$ cat src/rtl/fp_normalize_pack_pkg.sv
// Shared FPA definitions: field widths, exponent limits, packed-float layout
// and the result classification used between the normalize stages.
package fp_normalize_pack_pkg;

    localparam int unsigned MANT_W = 24;
    localparam int unsigned SUM_W  = 25;
    localparam int unsigned FP_W   = 32;

    localparam logic [7:0] EXP_MAX        = 8'hFF;
    localparam logic [7:0] EXP_OVF_THRESH = 8'd254;

    localparam int unsigned FP_SIGN_BIT = 31;
    localparam int unsigned FP_EXP_HI   = 30;
    localparam int unsigned FP_EXP_LO   = 23;
    localparam int unsigned FP_FRAC_HI  = 22;

    typedef enum logic [1:0] {
        CLS_NORMAL,
        CLS_ZERO,
        CLS_OVERFLOW,
        CLS_UNDERFLOW
    } res_class_e;

    function automatic logic [FP_W-1:0] pack_fp(input logic sign,
                                                input logic [7:0] exp,
                                                input logic [FP_FRAC_HI:0] frac);
        logic [FP_W-1:0] word;
        word = '0;
        word[FP_SIGN_BIT]           = sign;
        word[FP_EXP_HI:FP_EXP_LO]   = exp;
        word[FP_FRAC_HI:0]          = frac;
        return word;
    endfunction

endpackage

$ cat src/rtl/fp_lzc24.sv
// Combinational 24-bit leading-zero counter; returns 24 for an all-zero word.
module fp_lzc24
    import fp_normalize_pack_pkg::*;
(
    input  logic [MANT_W-1:0] din,
    output logic [4:0]        count
);

    // Scan upward so the highest set bit writes last and wins.
    always_comb begin
        count = 5'd24;
        for (int unsigned i = 0; i < MANT_W; i++) begin
            if (din[i]) count = 5'(MANT_W - 1 - i);
        end
    end

endmodule

$ cat src/rtl/fp_normalize_pack.sv
// Four-stage normalize/pack back end of the FP adder: classify+LZC, shift,
// exponent adjust with overflow/underflow, then IEEE-754 single packing.
module fp_normalize_pack
    import fp_normalize_pack_pkg::*;
#(
    parameter int unsigned LATENCY = 4
) (
    input  logic             clk,
    input  logic             rst_n,
    input  logic             IN_VALID,
    input  logic             SUM_SIGN,
    input  logic [SUM_W-1:0] SUM_MANTISSA,
    input  logic [7:0]       SUM_EXPONENT,
    output logic             OUT_VALID,
    output logic [FP_W-1:0]  FP_RESULT,
    output logic             OUT_OVERFLOW,
    output logic             OUT_UNDERFLOW,
    output logic             OUT_ZERO
);

    logic [LATENCY-1:0] vld;

    // Stage 1: classify and count leading zeros
    logic [4:0]        lzc_count;
    logic              s1_sign, s1_c, s1_z;
    logic [SUM_W-1:0]  s1_mant;
    logic [7:0]        s1_exp;
    logic [4:0]        s1_l;

    fp_lzc24 u_lzc (
        .din   (SUM_MANTISSA[MANT_W-1:0]),
        .count (lzc_count)
    );

    always_ff @(posedge clk or negedge rst_n) begin
        if (!rst_n) begin
            vld     <= '0;
            s1_sign <= 1'b0;
            s1_c    <= 1'b0;
            s1_z    <= 1'b0;
            s1_mant <= '0;
            s1_exp  <= '0;
            s1_l    <= '0;
        end else begin
            vld     <= {vld[LATENCY-2:0], IN_VALID};
            s1_sign <= SUM_SIGN;
            s1_c    <= SUM_MANTISSA[SUM_W-1];
            s1_z    <= (SUM_MANTISSA == '0);
            s1_mant <= SUM_MANTISSA;
            s1_exp  <= SUM_EXPONENT;
            s1_l    <= lzc_count;
        end
    end

    // Stage 2: single-level variable shift, truncating
    logic [SUM_W-1:0]  shifted;
    logic              s2_sign, s2_c, s2_z;
    logic [MANT_W-1:0] s2_mant;
    logic [7:0]        s2_exp;
    logic [4:0]        s2_l;

    always_comb begin
        shifted = s1_c ? (s1_mant >> 1) : (s1_mant << s1_l);
    end

    always_ff @(posedge clk or negedge rst_n) begin
        if (!rst_n) begin
            s2_sign <= 1'b0;
            s2_c    <= 1'b0;
            s2_z    <= 1'b0;
            s2_mant <= '0;
            s2_exp  <= '0;
            s2_l    <= '0;
        end else begin
            s2_sign <= s1_sign;
            s2_c    <= s1_c;
            s2_z    <= s1_z;
            s2_mant <= shifted[MANT_W-1:0];
            s2_exp  <= s1_exp;
            s2_l    <= s1_l;
        end
    end

    // Stage 3: exponent adjust; exp - L wraps mod 1024 so bit 9 flags a borrow
    logic [9:0]        e_adj;
    res_class_e        cls;
    logic              s3_sign;
    logic [7:0]        s3_exp;
    logic [FP_FRAC_HI:0] s3_frac;
    res_class_e        s3_cls;

    always_comb begin
        e_adj = {2'b00, s2_exp} + (s2_c ? 10'd1 : (10'd0 - {5'd0, s2_l}));
        cls   = CLS_NORMAL;
        if (s2_z)
            cls = CLS_ZERO;
        else if (s2_c && (s2_exp >= EXP_OVF_THRESH))
            cls = CLS_OVERFLOW;
        else if (!s2_c && (e_adj[9] || (e_adj[8:0] == '0)))
            cls = CLS_UNDERFLOW;
    end

    always_ff @(posedge clk or negedge rst_n) begin
        if (!rst_n) begin
            s3_sign <= 1'b0;
            s3_exp  <= '0;
            s3_frac <= '0;
            s3_cls  <= CLS_ZERO;
        end else begin
            s3_sign <= s2_sign;
            s3_exp  <= e_adj[7:0];
            s3_frac <= s2_mant[FP_FRAC_HI:0];
            s3_cls  <= cls;
        end
    end

    // Stage 4: pack; bubbles drive the result and every flag to zero
    logic [FP_W-1:0] pack_word;
    logic            pack_ovf, pack_unf, pack_zero;

    always_comb begin
        pack_word = '0;
        pack_ovf  = 1'b0;
        pack_unf  = 1'b0;
        pack_zero = 1'b0;
        if (vld[LATENCY-2]) begin
            unique case (s3_cls)
                CLS_ZERO:      pack_zero = 1'b1;
                CLS_OVERFLOW: begin
                    pack_word = pack_fp(s3_sign, EXP_MAX, '0);
                    pack_ovf  = 1'b1;
                end
                CLS_UNDERFLOW: begin
                    pack_word = pack_fp(s3_sign, 8'd0, '0);
                    pack_unf  = 1'b1;
                end
                default:       pack_word = pack_fp(s3_sign, s3_exp, s3_frac);
            endcase
        end
    end

    always_ff @(posedge clk or negedge rst_n) begin
        if (!rst_n) begin
            FP_RESULT     <= '0;
            OUT_OVERFLOW  <= 1'b0;
            OUT_UNDERFLOW <= 1'b0;
            OUT_ZERO      <= 1'b0;
        end else begin
            FP_RESULT     <= pack_word;
            OUT_OVERFLOW  <= pack_ovf;
            OUT_UNDERFLOW <= pack_unf;
            OUT_ZERO      <= pack_zero;
        end
    end

    assign OUT_VALID = vld[LATENCY-1];

endmodule
$ cat config.mk
export PLATFORM = ihp-sg13g2
export DESIGN_NAME = fp_normalize_pack
export DESIGN_NICKNAME = d
export VERILOG_FILES = /design/src/rtl/fp_normalize_pack_pkg.sv /design/src/rtl/fp_lzc24.sv /design/src/rtl/fp_normalize_pack.sv
export SDC_FILE = /design/constraint.sdc
export NUM_CORES = 1
export LEC_CHECK = 0
export CAP_MARGIN = 0
export CORE_MARGIN = 20
export CORE_UTILIZATION = 25
export CTS_CLUSTER_DIAMETER = 200
export DETAILED_ROUTE_END_ITERATION = 7
export DONT_BUFFER_PORTS = 1
export HOLD_SLACK_MARGIN = 0.08
export PLACE_DENSITY = 0.37
export SETUP_SLACK_MARGIN = 0.15
export SLEW_MARGIN = 40
export SYNTH_ARGS = -nofsm -noshare
export SYNTH_HDL_FRONTEND = slang
export SYNTH_SLANG_ARGS = --single-unit
$ cat constraint.sdc
create_clock -name clk -period 4.6 [get_ports clk]
set_input_delay 0.23 -clock clk [delete_from_list [all_inputs] [get_ports clk]]
set_output_delay 0.23 -clock clk [all_outputs]
set_load 0.01 [all_outputs]
==> impl_results.md, run 1 <==
- Status: complete, but fails checks
- Failing checks: hold timing, fanout limit
- WL/cell: 31.72 um
- Xor/xnor share of the synthesized area: 1.527%
- Fin cells: 625
- CTS HTree Levels: 5
- Port bufs: 0
- Fin Hold WS: -0.006858 ns
- Final period util: 38.97%
- Simple logic cell fraction of the synthesized area: 11.39%
- Vert. Die Dim: 253.6 um
- Vias: 4026
- RSZ-0062 raised after global routing: no
- Cts repair resizes: 0
- DRT iter0 DRCs: 177
- Leak pwr: 2.018 uW
- CTS root buf: buf_8
- Proportion of synthesized area in mux cells: 9.558%
- Ant diodes: 0
- Area grow syn2layout: 18.37%
- Worst min path class: input port to async pin
- Vias in the first global route: 4475
- Slew Viols, Final: 0
- Cts bufs inserted: 49
- Min Tclk post-route: 1.793 ns
- Worst Clk Skew: 0.01065 ns
- Syn avg cell area: 21.57 um2
- Max Cap Viol: 0
- Arrival @ worst endpoint: 2.03 ns
- Final setup TNS: 0 ns
- Clock Latency Late Sink: 0.37 ns
- Via density: 6.442
- First-pass GRT wire length: 30300 um
- Syn Inst Count: 529
- # DRC: 0
- Grt total ovfl: 0
- Metal4 wire length: 146 um
- Pwr dens: 265.0 mW/mm2
- Total core area: 0.04431 mm2
- I/O pin count: 73
- Synth cell types: 36
- Max-fanout violation count: 1
- Initial antenna violation count: 0
- Area after DPL: 0.01134 mm2
- Top cell type's share of synthesized area: 65.27%
- Fraction of layout cells with a size suffix above 1: 8.960%
- Largest net degree at the start of global routing: 137
- Worst vdd rail ir drop: 0.002479 V
- Post-route cell area: 0.01350 mm2
- Placer Congestion: 0.4998
- Max_slew headroom: 82.96%
- Metal2 WL: 9271 um
- Ys flop type: dfrbpq_1
- 1st-pass router iterations: 5
- Post-Syn Nets: 566
- # setup viols final: 0
- Top cell type by total area after synthesis: dfrbpq_1
- Die ar.: 0.06433 mm2
- Cell area after synthesis: 0.01141 mm2
- CP required: 4.84 ns
- Hold Fails Final Rpt: 4
- GR Util All Layers: 4.163%
- Clk slew on worst S/H paths: 0.02 ns
- Ys Warns: 1
- Chip width: 253.6 um
- ANT nets after route: 0
- Total wire length: 19820 um
- CTS tree: built
- Synth Register Bits: 152
- Placed Cells: 529
- Detailed Place HPWL: 13950 um
- Compound-Gate Fraction of Synth Area: 8.073%
- Clock tree sinks: 152
- Starting Density: 25.75%
- Crit path capture type: register
- Worst-path fanout max: 8
- Register area share after synthesis: 65.27%
- Max Buffers Root-to-Sink: 3
- DR WL Metal3: 10400 um
- FP Rows: 55
- Nets: 656
- Crit Path Category: register to register
- Max Clock Freq: 557.8 MHz
- Synth area leaders: dfrbpq_1, mux2_1, a21oi_1, and2_1, nand2_1
- Well Taps: 0
- Least-Margin Pin Slew: 0.4272 ns
- Worst Setup Start Kind: register
- Largest family of logic cells by synthesized area: simple AND/OR/NAND/NOR gates
-- report_power, final --
group	internal, uW	switching, uW
logic	93.3	82.0
registers	1880	34.5
clock network	1040	447
total	3010	563
-- stage by stage --
step	total power, uW	hold slack [ns]	utilization [%]	setup WS [ns]
after floorplan	2048	0.1836	-	3.151
after global placement	2088	0.1853	25.59	2.920
after detailed placement	2088	0.1842	25.59	2.829
after CTS	3615	0.08049	30.41	2.838
after global routing	3705	0.08622	30.48	2.643
final	3578	-0.006858	30.48	2.807
-- synth_stat cells (4+ instances only) --
master / number
o21ai_1: 26
xnor2_1: 8
nor3_1: 18
inv_1: 40
buf_2: 5
xor2_1: 4
a21oi_1: 36
nor4_1: 6
a22oi_1: 18
and2_1: 33
or2_1: 7
a21o_1: 6
buf_1: 18
nand2b_1: 5
nor2_1: 20
mux2_1: 59
nand2_1: 36
dfrbpq_1: 152
nor2b_1: 7
a221oi_1: 5
-- timing repair --
item,CTS,global route
hold endpoints to repair,58,2
hold buffers,36,1
endpoints found under the setup margin,0,0
setup buffers,0,0
-- layout by cell type (no fill, tap or decap), types with 3 or more instances in the layout --
cell type	synthesis	final
a21o_1	6	6
a21oi_1	36	36
a221oi_1	5	5
a22oi_1	18	18
and2_1	33	33
buf_1	18	28
buf_16	1	16
buf_8	1	33
dfrbpq_1	152	152
dlygate4sd3_1	0	37
inv_1	40	48
mux2_1	59	59
nand2_1	36	36
nand2b_1	5	5
nand4_1	3	3
nor2_1	20	20
nor2b_1	7	7
nor3_1	18	18
nor4_1	6	6
o21ai_1	26	26
or2_1	7	7
or3_1	3	3
xnor2_1	8	8
xor2_1	4	4
-- layer usage --
metal   share of wire, %  GRT usage (%)
Metal3                52          7.702
Metal4              0.74              0
Metal2                47          9.052
Metal5             0.035              0
-- final cells by class --
class | instances | area [um2]
Clock buffer | 49 | 1504
Clock inverter | 8 | 43.55
Fill cell | 2860 | 30800
Inverter | 40 | 217.7
Multi-Input combinational cell | 311 | 3485
Sequential cell | 152 | 7446
Timing Repair Buffer | 65 | 807.4
-- cell families (layout without fill, tap and decap cells) --
family	count (synthesis)	count (layout)
mux	60	60
xor+xnor	12	12
buf+inv	66	162
compound gates	92	92
flops	152	152
simple gates	147	147
-- critical path: stages (launching register included) --
cell and delay (ns):
dfrbpq_1 0.19, buf_1 0.14, o21ai_1 0.15, and3_2 0.19, o21ai_1 0.08, a221oi_1 0.39
a21o_1 0.23, and2_2 0.13, o21ai_1 0.08, xor2_1 0.11
-- sequential cells by signal, summed over array words and instances, names as in the netlist, 8 cells and up --
register,flops
FP_RESULT,32
s1_exp,8
s1_mant,24
s2_exp,8
s2_mant,23
s3_exp,8
s3_frac,23
-- path summary, 6_finish.rpt --
kind | from | endpoint | slack [ns] | depth (start not counted)
setup / recovery | s2_l[0]$_DFF_PN0_ | s3_exp[7]$_DFF_PN0_ | 2.81 | 9
hold / removal | rst_n | s1_exp[5]$_DFF_PN0_ | -0.007 | 0
setup reg to reg | s2_l[0]$_DFF_PN0_ | s3_exp[7]$_DFF_PN0_ | 2.81 | 9
hold reg to reg | s2_mant[3]$_DFF_PN0_ | s3_frac[3]$_DFF_PN0_ | 0.19 | 0
max in group asynchronous | rst_n | s2_exp[0]$_DFF_PN0_ | 3.58 | 3
min in group clk | SUM_MANTISSA[16] | s1_l[2]$_DFF_PN0_ | 0.11 | 3
Note: power is estimated with default switching activity, not from simulation.
==> inputs of run 2 (changes only) <==
- ABC_AREA: unset -> 1
- clock period: 4.6 -> 1.75 ns (I/O delays scaled with it)
==> impl_results.md, run 2 <==
- Crit Path Category: register to register (unchanged)
- Nets: 750 (was 656)
- Worst-path fanout max: 3 (was 8)
- DRT iter0 DRCs: 140 (was 177)
- Clock share of power: 41.1% (was 41.5%)
- Detailed Place HPWL: 14820 um (was 13950 um)
- Chip width: 251.9 um (was 253.6 um)
- Grt total ovfl: 0 (unchanged)
- Port bufs: 0 (unchanged)
- Ant diodes: 0 (unchanged)
- Final period util: 92.73% (was 38.97%)
- Die ar.: 0.06343 mm2 (was 0.06433 mm2)
- Hold path depth: 6
- Biggest regs: FP_RESULT: 32 flops, s1_mant: 24 flops (unchanged)
- FP Rows: 55 (unchanged)
- Arrival @ worst endpoint: 1.87 ns (was 2.03 ns)
- Post-route cell area: 0.01372 mm2 (was 0.01350 mm2)
- CTS tree: built (unchanged)
- Syn Inst Count: 602 (was 529)
- Register area share after synthesis: 66.37% (was 65.27%)
- Sequential Power Share: 53.2% (was 53.6%)
- Placer Congestion: 0.5059 (was 0.4998)
- Vert. Die Dim: 251.9 um (was 253.6 um)
- Worst Clk Skew: 0.004556 ns (was 0.01065 ns)
- Max reg flops: 32 (unchanged)
- Top-count cell post-synth: dfrbpq_1 (unchanged)
- 1st-pass router iterations: 4 (was 5)
- First-pass GRT wire length: 31700 um (was 30300 um)
- WL/cell: 29.13 um (was 31.72 um)
- Max_slew headroom: 76.88% (was 82.96%)
- Synth area leaders: dfrbpq_1, nand2_1, o21ai_1, a21oi_1, inv_1 (was dfrbpq_1, mux2_1, a21oi_1, and2_1, nand2_1)
- Sw Share: 16.60% (was 15.74%)
- Slew Viols, Final: 0 (unchanged)
- Clock tree sinks: 152 (unchanged)
- Vias: 4317 (was 4026)
- Most frequent cells in the layout: dfrbpq_1, nand2_1, inv_1 (was dfrbpq_1, mux2_1, inv_1)
- Top cell type by total area after synthesis: dfrbpq_1 (unchanged)
- Clock Latency Late Sink: 0.37 ns (about the same)
- Via density: 6.004 (was 6.442)
- Worst r2r path cells: 15 (was 9)
- Max Clock Freq: 616.2 MHz (was 557.8 MHz)
- Pwr dens: 692.9 mW/mm2 (was 265.0 mW/mm2)
- Max Buffers Root-to-Sink: 3 (unchanged)
- GR Util All Layers: 4.428% (was 4.163%)
- Initial antenna violation count: 0 (unchanged)
- Post-Syn Nets: 639 (was 566)
- Total core area: 0.04401 mm2 (was 0.04431 mm2)
- # DRC: 0 (unchanged)
- Worst min path class: input port to register (was input port to async pin)
- Syn avg cell area: 18.64 um2 (was 21.57 um2)
- Cell area after synthesis: 0.01122 mm2 (was 0.01141 mm2)
- Synth Register Bits: 152 (unchanged)
- Pint: 7928 uW (was 3013 uW)
- Pre-CTS setup slack: 0.1171 ns (was 2.829 ns)
- Fraction of layout cells with a size suffix above 1: 10.71% (was 8.960%)
- Ys flop type: dfrbpq_1 (unchanged)
- # setup viols final: 0 (unchanged)
- Total wire length: 20950 um (was 19820 um)
- Top cell type's share of synthesized area: 66.37% (was 65.27%)
- Clk slew on worst S/H paths: 0.03 ns (was 0.02 ns)
- Hold Fails Final Rpt: 0 (was 4)
- Largest net degree at the start of global routing: 153 (was 137)
- Worst Setup Start Kind: register (unchanged)
- Failing checks: fanout limit (was hold timing, fanout limit)
- RSZ-0062 raised after global routing: yes (was no)
- Synth cell types: 28 (was 36)
- Synth top cells by count: dfrbpq_1, nand2_1, inv_1, o21ai_1, a21oi_1 (was dfrbpq_1, mux2_1, inv_1, a21oi_1, nand2_1)
- Biggest register: FP_RESULT (unchanged)
- Max-fanout violation count: 5 (was 1)
- Well Taps: 0 (unchanged)
- I/O pin count: 73 (unchanged)
- Ys Warns: 1 (unchanged)
- Starting Density: 25.50% (was 25.75%)
- CP required: 2.00 ns (was 4.84 ns)
- CTS root buf: buf_8 (unchanged)
- Commonest non-fill, non-tap cell in the layout: dfrbpq_1 (unchanged)
- Area grow syn2layout: 22.30% (was 18.37%)
- Post-route worst setup slack: 0.1272 ns (was 2.807 ns)
- Switching Power: 1578 uW (was 563.3 uW)
- Max Cap Viol: 0 (unchanged)
- ANT nets after route: 0 (unchanged)
- Min Tclk post-route: 1.623 ns (was 1.793 ns)
- Status: complete, but fails checks (unchanged)
- Crit path capture type: register (unchanged)
- Least-Margin Pin Slew: 0.5798 ns (was 0.4272 ns)
- Vias in the first global route: 4669 (was 4475)
- Filler cell count: 2846 (was 2860)
- Cts bufs inserted: 49 (unchanged)
- Comb pwr share: 5.6% (was 4.9%)
- CTS HTree Levels: 5 (unchanged)
- Area after DPL: 0.01127 mm2 (was 0.01134 mm2)
- Leak pwr: 1.989 uW (was 2.018 uW)
- Worst vdd rail ir drop: 0.007233 V (was 0.002479 V)
run 2: cell count changes after synthesis, moves of 22 or more:
cell     delta
nand2_1    +69
nand3_1    +29
inv_1      +22
o21ai_1    +33
mux2_1     -51
and2_1     -32
run 2: metrics by stage:
| stage | total power (uW) | utilization (%) | cells | setup TNS [ns] | hold WS [ns] |
|---|---|---|---|---|---|
| after floorplan | 5371 | - | 602 | 0 | 0.1197 |
| after global placement | 5507 | 25.62 | 609 | 0 | 0.1201 |
| after detailed placement | 5507 | 25.62 | 609 | 0 | 0.1200 |
| after CTS | 9530 | 30.53 | 707 | 0 | -0.1108 |
| after global routing | 9855 | 31.18 | 719 | -0.003076 | 0.08161 |
| final | 9508 | 31.18 | 719 | 0 | 0.1011 |
run 2: worst paths after layout:
path | to | start | slack [ns]
worst max-delay path | s3_cls[0]$_DFF_PN1_ | s2_l[0]$_DFF_PN0_ | 0.13
worst min-delay path | s1_l[1]$_DFF_PN0_ | SUM_MANTISSA[13] | 0.10
worst max register to register | s3_cls[0]$_DFF_PN1_ | s2_l[0]$_DFF_PN0_ | 0.13
worst min register to register | s2_exp[5]$_DFF_PN0_ | s1_exp[5]$_DFF_PN0_ | 0.19
max in group asynchronous | s2_exp[3]$_DFF_PN0_ | rst_n | 0.85
min in group asynchronous | s2_l[4]$_DFF_PN0_ | rst_n | 0.39
run 2: critical path, stage by stage, from the launching register on:
cell	delay, ns
dfrbpq_2	0.19
inv_4	0.03
nand3_1	0.14
inv_2	0.06
nand2b_2	0.07
o21ai_1	0.17
a21oi_2	0.07
xor2_1	0.12
buf_1	0.10
xor2_1	0.11
nor2_1	0.07
nand2b_1	0.08
nor2_2	0.06
nor2b_2	0.12
buf_1	0.08
nor3_2	0.03
run 2: power by group through the flow:
stage                     clock network, uW  logic (uW)  registers [uW]
final                                  3910         537            5060
after global routing                   4160         605            5090
after CTS                              4000         463            5070
after detailed placement                  0         401            5110
after global placement                    0         400            5110
after floorplan                           0         308            5060
run 2: cell families (layout without fill, tap and decap cells):
kind of cell | count (synthesis) | count (layout) | synth area share, %
AO/OA/AOI/OAI | 105 | 105 | 8.618
XOR/XNOR | 12 | 12 | 1.552
buffers and inverters | 89 | 206 | 4.787
flip-flops | 152 | 152 | 66.37
multiplexers | 8 | 8 | 1.294
AND/OR/NAND/NOR | 236 | 236 | 17.38
run 2: what timing repair did:
| item | in CTS | in global routing |
|---|---|---|
| hold endpoints to repair | 193 | 52 |
| pin swaps | 4 | 10 |
| resized for setup | 1 | 10 |
| hold buffers | 35 | 7 |
| endpoints found under the setup margin | 1 | 7 |
| setup buffers | 6 | 5 |
run 2: final cells by class:
type                    instances  area, um2  share of cell area, %
inverters                      65      364.7                  2.658
flip-flops and latches        152       7448                  54.28
repair buffers                 84       1083                  7.894
clock inverters                 8      43.55                 0.3173
multi-input cells             361       3279                  23.89
clock buffers                  49       1504                  10.96
run 2: layer usage:
metal | GRT usage, % | routed length (um) | vias up
Metal4 | 0 | 435 | 0
Metal5 | 0 | 0 | -
Metal1 | - | - | 2289
Metal2 | 9.963 | 10080 | 1970
Metal3 | 7.922 | 10430 | 58
==> inputs of run 3 (changes only) <==
- REMOVE_ABC_BUFFERS: unset -> 1
==> impl_results.md, run 3 (same netlist as run 2, synthesis figures left out) <==
- Clock Latency Late Sink: 0.37 ns (about the same)
- Grt total ovfl: 0 (unchanged)
- Min Tclk post-route: 1.554 ns (was 1.623 ns)
- Largest net degree at the start of global routing: 153 (unchanged)
- WL/cell: 28.46 um (was 29.13 um)
- Metal4 Usage GRT: 0.1450% (was 0%)
- Max-fanout violation count: 4 (was 5)
- Worst-path fanout max: 3 (unchanged)
- Biggest regs: FP_RESULT: 32 flops, s1_mant: 24 flops (unchanged)
- 1st-pass router iterations: 4 (unchanged)
- Final period util: 88.78% (was 92.73%)
- Vias: 4269 (was 4317)
- Crit path largest cell delay: 0.20 ns (was 0.19 ns)
- Total core area: 0.04401 mm2 (unchanged)
- Chip width: 251.9 um (unchanged)
- Vert. Die Dim: 251.9 um (unchanged)
- Grt Metal2 use: 9.694% (was 9.963%)
- CTS HTree Levels: 5 (unchanged)
- Total wire length: 20380 um (was 20950 um)
- WHS Endpoint: s1_l[1]$_DFF_PN0_ (unchanged)
- Worst min path class: input port to register (unchanged)
- Nets: 745 (was 750)
- Slew Viols, Final: 0 (unchanged)
- Fin Hold WS: 0.1097 ns (was 0.1011 ns)
- Crit Path Category: register to register (unchanged)
- DRT iter0 DRCs: 114 (was 140)
- Final setup TNS: 0 ns (unchanged)
- Pre-CTS setup slack: 0.1751 ns (was 0.1171 ns)
- Biggest register: FP_RESULT (unchanged)
- Worst Path Buf+Inv: 2 (was 4)
- Placed Cells: 609 (unchanged)
- Failing checks: fanout limit (unchanged)
- Worst Setup Start Kind: register (unchanged)
- R2R Path Start: s2_l[0]$_DFF_PN0_ (unchanged)
- Starting Density: 25.50% (unchanged)
- Well Taps: 0 (unchanged)
- Worst vdd rail ir drop: 0.01131 V (was 0.007233 V)
- Worst path top cell family by delay: simple AND/OR/NAND/NOR gates (unchanged)
- Least-Margin Pin Slew: 0.3308 ns (was 0.5798 ns)
- RSZ-0062 raised after global routing: yes (unchanged)
- Clk slew on worst S/H paths: 0.03 ns (about the same)
- Detailed Place HPWL: 14590 um (was 14820 um)
- Max_slew headroom: 86.81% (was 76.88%)
- Hold path depth: 6 (unchanged)
- CP required: 1.99 ns (was 2.00 ns)
- Hold Fails Final Rpt: 0 (unchanged)
- # DRC: 0 (unchanged)
- ANT nets after route: 0 (unchanged)
- Multi-input gate area: 0.003248 mm2 (was 0.003279 mm2)
- Crit path capture type: register (unchanged)
- Commonest non-fill, non-tap cell in the layout: dfrbpq_1 (unchanged)
- Port bufs: 0 (unchanged)
- Max reg flops: 32 (unchanged)
- Fraction of layout cells with a size suffix above 1: 10.50% (was 10.71%)
- # setup viols final: 0 (unchanged)
- Worst Clk Skew: 0.006450 ns (was 0.004556 ns)
- Via density: 5.962 (was 6.004)
- Arrival @ worst endpoint: 1.80 ns (was 1.87 ns)
- Worst path slowest cell: dfrbpq_2 (unchanged)
- CTS root buf: buf_8 (unchanged)
- Most frequent cells in the layout: dfrbpq_1, nand2_1, inv_1 (unchanged)
- Post-route worst setup slack: 0.1963 ns (was 0.1272 ns)
- Post-route cell area: 0.01371 mm2 (was 0.01372 mm2)
- First-pass GRT wire length: 30790 um (was 31700 um)
- Worst Min Path Start: SUM_MANTISSA[13] (unchanged)
- Area after DPL: 0.01127 mm2 (about the same)
- Leak pwr: 1.980 uW (was 1.989 uW)
- Cell breakdown of the critical path: inv_4, nand3_1, inv_2, nand2b_2, o21ai_1, a21oi_2, xor2_1, nand2_2, nand3_1, nand2_2, xor2_1, nor2_2, nor2b_2, nor3_2, nor2_1 (was inv_4, nand3_1, inv_2, nand2b_2, o21ai_1, a21oi_2, xor2_1, buf_1, xor2_1, nor2_1, nand2b_1, nor2_2, nor2b_2, buf_1, nor3_2)
- Max Cap Viol: 0 (unchanged)
- Worst r2r path cells: 15 (unchanged)
- Vias in the first global route: 4615 (was 4669)
- Max Clock Freq: 643.6 MHz (was 616.2 MHz)
- Reg-to-Reg End: s3_cls[1]$_DFF_PN0_ (was s3_cls[0]$_DFF_PN1_)
- Max Buffers Root-to-Sink: 3 (unchanged)
- CTS tree: built (unchanged)
- GR Util All Layers: 4.311% (was 4.428%)
- Cts bufs inserted: 49 (unchanged)
- FP Rows: 55 (unchanged)
- Placer Congestion: 0.4841 (was 0.5059)
- Die ar.: 0.06343 mm2 (unchanged)
- Area grow syn2layout: 22.15% (was 22.30%)
- I/O pin count: 73 (unchanged)
- Clock tree sinks: 152 (unchanged)
- Initial antenna violation count: 1 (was 0)
- Area occupied by registers: 0.007450 mm2 (was 0.007448 mm2)
- Pwr dens: 690.0 mW/mm2 (was 692.9 mW/mm2)
- Most Crowded Layer GR: Metal2 (unchanged)
- Fin cells: 716 (was 719)
- Reg2Reg Setup Slack: 0.20 ns (was 0.13 ns)
- Filler cell count: 2880 (was 2846)
- Metal3 Resource Use GR: 7.600% (was 7.922%)
- Status: complete, but fails checks (unchanged)
[run 3: cell types whose count changed in the layout (fill, tap and decap cells not counted), moves of 2 or more]
cell / delta
nor3_1: +2
buf_1: -6
nor3_2: -2
antennanp: +2
[run 3: metal layers]
layer	vias up	wire length [um]	part of all wire [%]
Metal2	1938	10090	49
Metal4	0	366	1.8
Metal3	50	9924	49
Metal1	2281	-	-
Metal5	-	0	0
[run 3: how the worst max path moves through the flow]
stage / from / end / slack (ns) / cells past startpoint
after floorplan: s2_l[0]$_DFF_PN0_ / s3_cls[1]$_DFF_PN0_ / 0.24 / 15
after global placement: s2_l[0]$_DFF_PN0_ / s3_cls[1]$_DFF_PN0_ / 0.21 / 15
after detailed placement: s2_l[0]$_DFF_PN0_ / s3_cls[1]$_DFF_PN0_ / 0.18 / 15
after CTS: s2_c$_DFF_PN0_ / s3_cls[1]$_DFF_PN0_ / 0.16 / 16
after global routing: s2_l[0]$_DFF_PN0_ / s3_cls[1]$_DFF_PN0_ / 0.05 / 17
final: s2_l[0]$_DFF_PN0_ / s3_cls[1]$_DFF_PN0_ / 0.20 / 15
[run 3: timing repair]
item	CTS	global route
resized for setup	0	7
endpoints found under the hold margin	162	49
setup buffers	0	5
endpoints found under the setup margin	0	11
hold buffers	35	8
[run 3: stage by stage]
stage / total power [uW] / util [%]
finish: 9457 / 31.14
global route: 9812 / 31.14
CTS: 9490 / 30.44
detailed placement: 5499 / 25.62
global placement: 5500 / 25.62
floorplan: 5361 / -
[run 3: area by class of cell]
| class | count | area share [%] |
|---|---|---|
| diodes | 2 | 0.07943 |
| clock buffers | 49 | 10.97 |
| clock inverters | 8 | 0.3177 |
| inverters | 65 | 2.661 |
| multi-input cells | 361 | 23.70 |
| flip-flops and latches | 152 | 54.36 |
| repair buffers | 79 | 7.916 |
[run 3: power by group]
| group | total, uW | switching [uW] | internal, uW |
|---|---|---|---|
| clock network | 3880 | 1150 | 2720 |
| logic | 523 | 291 | 232 |
| registers | 5060 | 84.9 | 4970 |
| total | 9460 | 1530 | 7930 |
[run 3: worst min-delay path, delay by kind of cell]
kind            cells  cell delay [ns]
compound gates      1             0.06
buf+inv             1             0.03
simple gates        4             0.27
